$ cat src/rtl/pattern_seq_pkg.sv
// Shared types and constants for the pattern_seq stimulus sequencer.
package pattern_seq_pkg;

    localparam int PATTERN_W = 3;

    typedef enum logic {
        IDLE = 1'b0,
        HOLD = 1'b1
    } state_e;

    // Counter must represent HOLD_CYCLES-1; never narrower than one bit.
    function automatic int hold_cnt_w(input int hold_cycles);
        return (hold_cycles < 1) ? 1 : $clog2(hold_cycles + 1);
    endfunction

endpackage

$ cat src/rtl/pattern_seq_hold_timer.sv
// Loadable down-counter that flags expiry when it reaches zero.
module hold_timer
    import pattern_seq_pkg::*;
#(
    parameter int HOLD_CYCLES = 20
) (
    input  logic clk,
    input  logic rst,
    input  logic load_i,
    input  logic en_i,
    output logic expire_o
);

    localparam int CW = hold_cnt_w(HOLD_CYCLES);
    localparam logic [CW-1:0] RELOAD = CW'(HOLD_CYCLES - 1);

    logic [CW-1:0] cnt_q;
    logic [CW-1:0] cnt_d;

    // Load wins over counting so a new pattern always starts with a full hold.
    always_comb begin
        cnt_d = cnt_q;
        if (load_i) begin
            cnt_d = RELOAD;
        end else if (en_i && (cnt_q != '0)) begin
            cnt_d = cnt_q - 1'b1;
        end
    end

    always_ff @(posedge clk) begin
        if (rst) begin
            cnt_q <= '0;
        end else begin
            cnt_q <= cnt_d;
        end
    end

    assign expire_o = (cnt_q == '0);

endmodule

$ cat src/rtl/pattern_seq.sv
// Clocked 3-bit stimulus sequencer stepping 0..LAST_PATTERN, HOLD_CYCLES clocks each.
// Define PATTERN_SEQ_LOOP_EN to wrap back to pattern 0 forever instead of stopping.
module pattern_seq
    import pattern_seq_pkg::*;
#(
    parameter int HOLD_CYCLES  = 20,
    parameter int LAST_PATTERN = 4
) (
    input  logic                 clk,
    input  logic                 rst,
    input  logic                 start,
    input  logic                 pause,
    output logic                 in_1,
    output logic                 in_2,
    output logic                 in_3,
    output logic [PATTERN_W-1:0] pattern_idx,
    output logic                 busy,
    output logic                 done
);

    localparam logic [PATTERN_W-1:0] LAST_P = PATTERN_W'(LAST_PATTERN);

    state_e               state_q, state_d;
    logic [PATTERN_W-1:0] pattern_q, pattern_d;
    logic                 busy_q, busy_d;
    logic                 done_q, done_d;
    logic                 load;
    logic                 timer_en;
    logic                 expire;

    assign timer_en = (state_q == HOLD) && !pause;

    hold_timer #(
        .HOLD_CYCLES(HOLD_CYCLES)
    ) u_hold_timer (
        .clk     (clk),
        .rst     (rst),
        .load_i  (load),
        .en_i    (timer_en),
        .expire_o(expire)
    );

    always_comb begin
        state_d   = state_q;
        pattern_d = pattern_q;
        busy_d    = busy_q;
        done_d    = 1'b0;
        load      = 1'b0;
        case (state_q)
            IDLE: begin
                if (start) begin
                    state_d   = HOLD;
                    pattern_d = '0;
                    busy_d    = 1'b1;
                    load      = 1'b1;
                end
            end
            HOLD: begin
                // Pause is checked first so it overrides an expiring counter.
                if (!pause && expire) begin
                    if (pattern_q != LAST_P) begin
                        pattern_d = pattern_q + 1'b1;
                        load      = 1'b1;
                    end else begin
`ifdef PATTERN_SEQ_LOOP_EN
                        pattern_d = '0;
                        load      = 1'b1;
                        done_d    = 1'b1;
`else
                        state_d   = IDLE;
                        pattern_d = '0;
                        busy_d    = 1'b0;
                        done_d    = 1'b1;
`endif
                    end
                end
            end
            default: begin
                state_d = IDLE;
            end
        endcase
    end

    always_ff @(posedge clk) begin
        if (rst) begin
            state_q   <= IDLE;
            pattern_q <= '0;
            busy_q    <= 1'b0;
            done_q    <= 1'b0;
        end else begin
            state_q   <= state_d;
            pattern_q <= pattern_d;
            busy_q    <= busy_d;
            done_q    <= done_d;
        end
    end

    assign in_1        = pattern_q[0];
    assign in_2        = pattern_q[1];
    assign in_3        = pattern_q[2];
    assign pattern_idx = pattern_q;
    assign busy        = busy_q;
    assign done        = done_q;

endmodule

$ cat config.mk
export PLATFORM = ihp-sg13g2
export DESIGN_NAME = pattern_seq
export DESIGN_NICKNAME = d
export VERILOG_FILES = /design/src/rtl/pattern_seq_pkg.sv /design/src/rtl/pattern_seq_hold_timer.sv /design/src/rtl/pattern_seq.sv
export SDC_FILE = /design/constraint.sdc
export NUM_CORES = 1
export LEC_CHECK = 0
export ABC_CLOCK_PERIOD_IN_PS = 900
export BUFFER_PORTS_ARGS = -buffer_cell sg13g2_buf_2
export CORE_AREA = 18 18 81 84
export DETAILED_ROUTE_END_ITERATION = 8
export DIE_AREA = 0 0 99 102
export GPL_ROUTABILITY_DRIVEN = 0
export PLACE_DENSITY_LB_ADDON = 0.2
export SKIP_CTS_REPAIR_TIMING = 1
export SLEW_MARGIN = 20
export SYNTH_ARGS = -nofsm -noshare
export SYNTH_HDL_FRONTEND = slang
export SYNTH_SLANG_ARGS = --single-unit
$ cat constraint.sdc
create_clock -name clk -period 0.9 [get_ports clk]
set_input_delay 0.09 -clock clk [delete_from_list [all_inputs] [get_ports clk]]
set_output_delay 0.09 -clock clk [all_outputs]
set_load 0.05 [all_outputs]
==> results.yml, run 1 <==
timing:
  grt_setup_unrepaired: "true"
  fanout_violations: 0
  finalHoldViolCount: 0
  finalCritPeriodShare_pct: 104
  relSlewSlack_pct: 92.7
  min_tclk_post_route_ns: 0.938
  final_critical_path_setup_slack_ns: -0.0378
  max_freq_mhz: 1070
  setup_total_negative_slack_ns: -0.0700
  final_max_slew_viol_count: 0
  final.hold.worst_slack_ns: 0.0894
  finClkSkew_ns: 0.00923
  worst_tran_pin_value_ns: 0.184
  final-setup-viol-count: 4
pwr:
  leakage_uw: 0.164
  ir_worst_vdd_mv: 3.59
  power_density_nw_per_um2: 721
placement:
  dpl.cell_count: 105
  place.detailed.hpwl_um: 1700
  numPortBuffers: 11
  preCtsSetupSlack_ns: -0.0289
  detailed_place.area_um2: 1410
final_layout:
  antennaDiodeCount: 0
  post_route_cells_drive_above_1_share_pct: 24.3
  layout.cell_area.non_filler_um2: 1460
  final_nets: 116
  post_synthesis_to_final_layout_area_growth_pct: 28.8
  fin_cells: 111
clock_network:
  cts.sink_count: 11
  cts_max_path_bufs: 2
  clkLatencyLatePin_ns: 0.17
  cts_tree: "built"
  cts_buffers: 3
  clk_pin_slew_worst_paths_ns: 0.07
  cts_max_level: 1
  cts_root_buffer: "buf_2"
route:
  detailedRoute.firstPassIterationCount: 4
  routedWlPerCell_um: 18.8
  total_number_of_vias: 579
  detail-route-antenna-nets: 0
  route.final.wire_length_um: 2090
  dr.first_iter.drc_count: 56
  drcViolationCount: 0
  routed_via_density: 5.22
logic_synthesis:
  seq_total_area_yosys_pct: 47.4
  post_synth_num_cell_types: 26
  post_synth_main_area_contributors: "dfrbpq_1 47%, nor2b_1 6.4%, o21ai_1 6.4%"
  post-synth-top-area-fraction_pct: 47.4
  yosys_warnings: 1
  synth_largest_area_cell: "dfrbpq_1"
  synth-seq-cells: 11
  post_synthesis_instance_total: 72
  post_synth.cell_area_avg_um2: 15.8
  netlist_area_um2: 1140
global_routing:
  globalRoute.totalOverflow: 0
  global_route.usage.total_pct: 3.00
  grt_pass1_wl_um: 3250
  grt_antenna_before_repair: 0
  grt_max_degree: 9
  via_count_of_the_first_global_routing_pass: 566
run:
  maxCapViolCount: 0
floorplanning:
  floorplan.initialDensity_pct: 28.3
  dieArea_um2: 10100
  floorplan.io_pins: 12
  design.core.area_um2: 4010
  dieWidth_um: 99
  tap-cell-count: 0
  chipHeight_um: 102
  num_rows: 17
critical_path:
  cp_data_required_time_ns: 0.94
  crit_path_max_fanout: 3
  worst-setup-path-type: "reg2reg"
  cp-end-kind: "flip-flop"
  worst_setup_path_start_kind: "flip-flop"
  crit_arrival_ns: 0.98
status:
  violations: "setup timing"
  status: "finished, violations left"
hold_path:
  hold_path.class: "in2reg"
cells by family (layout without fill, tap and decap cells):
family                 Yosys count  after routing  share of synthesized area [%]
other                            1             11                          0.639
AND/OR/NAND/NOR                 37             37                           31.3
XOR/XNOR                         2              2                           2.56
AO/OA/AOI/OAI                   14             14                           12.0
flip-flops                      11             11                           47.4
multiplexers                     2              2                           3.20
buffers and inverters            5             34                           2.88
state kept, by name (all words and copies together), names as in the netlist:
| name | flops |
|---|---|
| done | 1 |
| u_hold_timer.cnt_q | 5 |
| pattern_idx | 3 |
| busy | 1 |
| state_q | 1 |
power breakdown:
| part | total [uW] | internal, uW | switching (uW) |
|---|---|---|---|
| combinational | 174 | 72.9 | 101 |
| sequential | 706 | 695 | 10.7 |
| clock | 174 | 70.1 | 104 |
placed cells by master (no fill, tap or decap), drive strengths merged:
| cell type | netlist | routed |
|---|---|---|
| mux2 | 2 | 2 |
| inv | 2 | 3 |
| o21ai | 8 | 8 |
| tiehi | 1 | 11 |
| nand2b | 2 | 2 |
| nor4 | 3 | 3 |
| dfrbpq | 11 | 11 |
| a22oi | 2 | 2 |
| xor2 | 1 | 1 |
| nand2 | 7 | 7 |
| a21oi | 4 | 4 |
| nor2b | 8 | 8 |
| xnor2 | 1 | 1 |
| and2 | 1 | 1 |
| or3 | 1 | 1 |
| nand3 | 4 | 4 |
| or2 | 1 | 1 |
| nor2 | 4 | 4 |
| buf | 3 | 31 |
| nor3 | 4 | 4 |
| nand4 | 1 | 1 |
| nand3b | 1 | 1 |
synth_stat cells:
cell,n
nand4_1,1
nand2b_1,1
nor4_2,1
tiehi,1
xor2_1,1
nand2b_2,1
o21ai_1,8
nand2_1,7
a22oi_1,2
or3_2,1
and2_1,1
buf_1,3
nor3_1,3
nand3_1,4
nor2b_1,8
nand3b_1,1
xnor2_1,1
a21oi_1,3
nor3_2,1
a21oi_2,1
or2_1,1
nor4_1,2
mux2_1,2
inv_1,2
nor2_1,4
dfrbpq_1,11
stage by stage:
| step | util [%] | total power, uW |
|---|---|---|
| 5_1_grt | 36.5 | 1090 |
| 3_3_place_gp | 35.1 | 880 |
| 3_5_place_dp | 35.1 | 881 |
| 2_1_floorplan | - | 819 |
| 6_report | 36.5 | 1050 |
| 4_1_cts | 35.9 | 1050 |
layer usage:
metal	vias up	global-route usage (%)	wire [um]
Metal3	12	4.94	948
Metal4	0	0	49
Metal5	-	0	0
Metal1	325	-	-
Metal2	242	7.29	1090
final cells by class:
type,instances,area [um2]
sequential,11,548
clock inverter,1,5.44
inverter,2,10.9
multi-input combinational,55,557
fill,267,2550
tie,11,79.8
timing repair buffer,28,234
clock buffer,3,27.2
final timing paths:
check / cells after the start / startpoint / slack [ns] / to
max reg2reg: 5 / u_hold_timer.cnt_q[2] / -0.04 / pattern_idx[2]
min: 2 / rst / 0.09 / pattern_idx[1]
max: 5 / u_hold_timer.cnt_q[2] / -0.04 / pattern_idx[2]
min reg2reg: 2 / busy / 0.31 / busy
worst max-delay path, cell delays in order, from the launching register on:
cell	delay, ns
dfrbpq_2	0.20
or3_2	0.21
nor4_2	0.14
buf_1	0.11
a22oi_1	0.06
o21ai_1	0.10
Note: power is estimated with default switching activity, not from simulation.
==> run 2, diff against run 1 <==
--- a/config.mk
+++ b/config.mk
@@ -5,15 +5,15 @@
 export SDC_FILE = /design/constraint.sdc
 export NUM_CORES = 1
 export LEC_CHECK = 0
-export ABC_CLOCK_PERIOD_IN_PS = 900
+export ABC_CLOCK_PERIOD_IN_PS = 970
 export BUFFER_PORTS_ARGS = -buffer_cell sg13g2_buf_2
 export CORE_AREA = 18 18 81 84
 export DETAILED_ROUTE_END_ITERATION = 8
 export DIE_AREA = 0 0 99 102
 export GPL_ROUTABILITY_DRIVEN = 0
-export PLACE_DENSITY_LB_ADDON = 0.2
 export SKIP_CTS_REPAIR_TIMING = 1
 export SLEW_MARGIN = 20
 export SYNTH_ARGS = -nofsm -noshare
 export SYNTH_HDL_FRONTEND = slang
+export SYNTH_HIERARCHICAL = 1
 export SYNTH_SLANG_ARGS = --single-unit
==> constraint.sdc (replaced) <==
create_clock -name clk -period 0.97 [get_ports clk]
set_input_delay 0.097 -clock clk [delete_from_list [all_inputs] [get_ports clk]]
set_output_delay 0.097 -clock clk [all_outputs]
set_load 0.05 [all_outputs]
==> run 2 against run 1 <==
Largest cell class is now registers. Area after synthesis is 6.9% lower. Core utilization down 2.1 points. Routed wire length down 6.4%. Power decreased by 13%. First-iteration DRC count shrank 34%. Setup slack worse by 0.11 ns. The run still ends with setup timing unresolved. Final area down 5.8%. Register-to-register slack got worse by 0.11 ns. Die area did not move.
==> results.yml, run 2 <==
floorplanning:
  chipHeight_um: 102
  num_rows: 17
  design.core.area_um2: 4010
  dieWidth_um: 99
  tap-cell-count: 0
  dieArea_um2: 10100
  floorplan.initialDensity_pct: 26.4
  floorplan.io_pins: 12
global_routing:
  via_count_of_the_first_global_routing_pass: 552
  grt_max_degree: 9
  metal3_usage_pct: 3.60
  grt_antenna_before_repair: 0
  grtUsagemetal2_pct: 9.17
  globalRoute.totalOverflow: 0
  gr-max-usage-layer: "Metal2"
  grt_use_metal4_pct: 0
  global_route.usage.total_pct: 3.05
  grt_pass1_wl_um: 3240
logic_synthesis:
  post_synth.cell_area_avg_um2: 16.0
  yosys_warnings: 4
  synth_most_common_cell: "dfrbpq_1"
  post-synth-top-area-fraction_pct: 50.9
  synth_largest_area_cell: "dfrbpq_1"
  post_synth_main_area_contributors: "dfrbpq_1 51%, a21oi_1 8.6%, nand2b_1 4.3%"
  post_synthesis_instance_total: 66
  synth-seq-cells: 11
  seq_total_area_yosys_pct: 50.9
  yosys_most_used_dff: "dfrbpq_1"
  netlist_top_cells_count: "11 x dfrbpq_1, 10 x a21oi_1, 5 x nand2b_1"
  netlist_area_um2: 1060
  post_synth_num_cell_types: 20
final_layout:
  final_nets: 107
  layout.cell_area.non_filler_um2: 1380
  post_route_cells_drive_above_1_share_pct: 26.5
  largest_register_ffs: 5
  max_flop_register: "u_hold_timer/cnt_q"
  fillCellCount: 282
  post_synthesis_to_final_layout_area_growth_pct: 30.2
  fin_cells: 102
  final_common_cell: "buf_2"
  antennaDiodeCount: 0
  final_cell_mix: "16 x buf_2, 13 x buf_1, 11 x tiehi, 9 x a21oi_1, 9 x dfrbpq_1"
hold_path:
  hold_path.class: "in2reg"
  worst_hold_path.endpoint: "u_hold_timer/cnt_q[1]"
  holdPathStages: 2
  timing.hold.worst.start: "rst"
placement:
  detailed_place.area_um2: 1330
  preCtsSetupSlack_ns: -0.141
  place.detailed.hpwl_um: 1540
  numPortBuffers: 11
  dpl.cell_count: 98
timing:
  finClkSkew_ns: 0.00492
  fanout_violations: 0
  max_freq_mhz: 893
  final_max_slew_viol_count: 0
  final_critical_path_setup_slack_ns: -0.149
  grt_setup_unrepaired: "true"
  relSlewSlack_pct: 91.1
  min_tclk_post_route_ns: 1.12
  finalHoldViolCount: 0
  worst_tran_pin_value_ns: 0.223
  finalCritPeriodShare_pct: 115
  final-setup-viol-count: 10
clock_network:
  clkLatencyLatePin_ns: 0.17
  clk_pin_slew_worst_paths_ns: 0.07
  cts_tree: "built"
  cts_max_path_bufs: 2
  cts_max_level: 1
  cts_buffers: 3
  cts.sink_count: 11
  cts_root_buffer: "buf_2"
pwr:
  ir_worst_vdd_mv: 4.08
  power_density_nw_per_um2: 662
  p_total_uw: 912
  leakage_uw: 0.166
critical_path:
  crit_arrival_ns: 1.16
  ff2ff_setup_slack_ns: -0.15
  cp_num_buf_inv: 1
  timing.critical_path.max_delay_family: "simple AND/OR/NAND/NOR gates"
  crit_path_max_fanout: 5
  worst-setup-path-type: "reg2reg"
  critPathMaxStageDelay_ns: 0.22
  path_cells: "or4_1 > nor2_2 > nand3b_1 > o21ai_1 > buf_2 > nor2_1 > nor3_2"
  worst_setup_path_start_kind: "flip-flop"
  cp-end-kind: "flip-flop"
  crit-reg2reg-capture: "u_hold_timer/cnt_q[4]"
  cp_data_required_time_ns: 1.01
  reg2reg_depth: 7
  cpMaxStageDelayCell: "or4_1"
  timing.rr.start: "u_hold_timer/cnt_q[4]"
route:
  routedWlPerCell_um: 19.1
  routed_via_density: 5.58
  drcViolationCount: 0
  detail-route-antenna-nets: 0
  total_number_of_vias: 569
  dr.first_iter.drc_count: 37
  route.metal4.wl_um: 100
  route.layer.metal2.wl_um: 1180
  route.metal3.wl_um: 667
  detailedRoute.firstPassIterationCount: 5
  route.final.wire_length_um: 1950
run:
  maxCapViolCount: 0
status:
  violations: "setup timing"
  status: "finished, violations left"
==> run 2: cell count changes after synthesis, sizes merged, moves of 2 or more <==
cell,delta
a21oi,+7
a22oi,-2
inv,+2
mux2,-2
nand2,-7
nand2b,+4
nand3,-2
nor2b,-5
nor4,-2
o21ai,-4
or2,+2
or4,+3
==> run 2: power by group <==
part	internal, uW	switching [uW]	total [uW]
sequential	633	7.78	641
clock	65.0	97.0	162
combinational	44.6	64.2	109
==> run 2: worst max-delay path by stage <==
| stage | from | to | slack, ns | cells past startpoint |
|---|---|---|---|---|
| after global placement | u_hold_timer/cnt_q[2] | pattern_idx[1] | -0.08 | 7 |
| after floorplan | u_hold_timer/cnt_q[4] | u_hold_timer/cnt_q[4] | -0.18 | 6 |
| after global routing | u_hold_timer/cnt_q[4] | u_hold_timer/cnt_q[4] | -0.24 | 7 |
| final | u_hold_timer/cnt_q[4] | u_hold_timer/cnt_q[4] | -0.15 | 7 |
| after CTS | u_hold_timer/cnt_q[2] | u_hold_timer/cnt_q[4] | -0.17 | 7 |
| after detailed placement | u_hold_timer/cnt_q[2] | u_hold_timer/cnt_q[4] | -0.14 | 7 |
==> run 2: worst reg2reg max path, delay by kind of cell (launching register included) <==
kind / cells / stage delay (ns)
DFF: 1 / 0.19
and+or+nand+nor: 5 / 0.55
buffers and inverters: 1 / 0.13
AOI/OAI and AO/OA: 1 / 0.13
==> run 2: metal layers <==
| metal | share of wire [%] | up-vias |
|---|---|---|
| Metal1 | - | 296 |
| Metal4 | 5.1 | 4 |
| Metal3 | 34 | 16 |
| Metal5 | 0.26 | - |
| Metal2 | 60 | 253 |
==> run 2: layout make-up <==
class / instances / area, um2 / share of cell area, %
Sequential cell: 11 / 543 / 39.4
Multi-Input combinational cell: 46 / 488 / 35.4
Timing Repair Buffer: 26 / 212 / 15.4
Tie cell: 11 / 79.8 / 5.80
Clock buffer: 3 / 27.2 / 1.98
Inverter: 4 / 21.8 / 1.58
Clock inverter: 1 / 5.44 / 0.395
==> run 2: cells by family (layout without fill, tap and decap cells) <==
family / after synthesis / after routing / share of synthesized area [%]
flip-flops: 11 / 11 / 50.9
other: 2 / 11 / 1.37
AND/OR/NAND/NOR: 31 / 31 / 30.2
AO/OA/AOI/OAI: 15 / 15 / 13.4
buffers and inverters: 7 / 34 / 4.12
==> run 2: metrics by stage <==
stage | TNS [ns] | util, % | hold slack [ns]
floorplan | -0.996 | - | 0.147
global placement | -0.588 | 33.1 | 0.248
detailed placement | -0.756 | 33.1 | 0.248
CTS | -0.989 | 33.9 | 0.0567
global route | -2.15 | 34.3 | 0.0729
finish | -1.18 | 34.3 | 0.0716
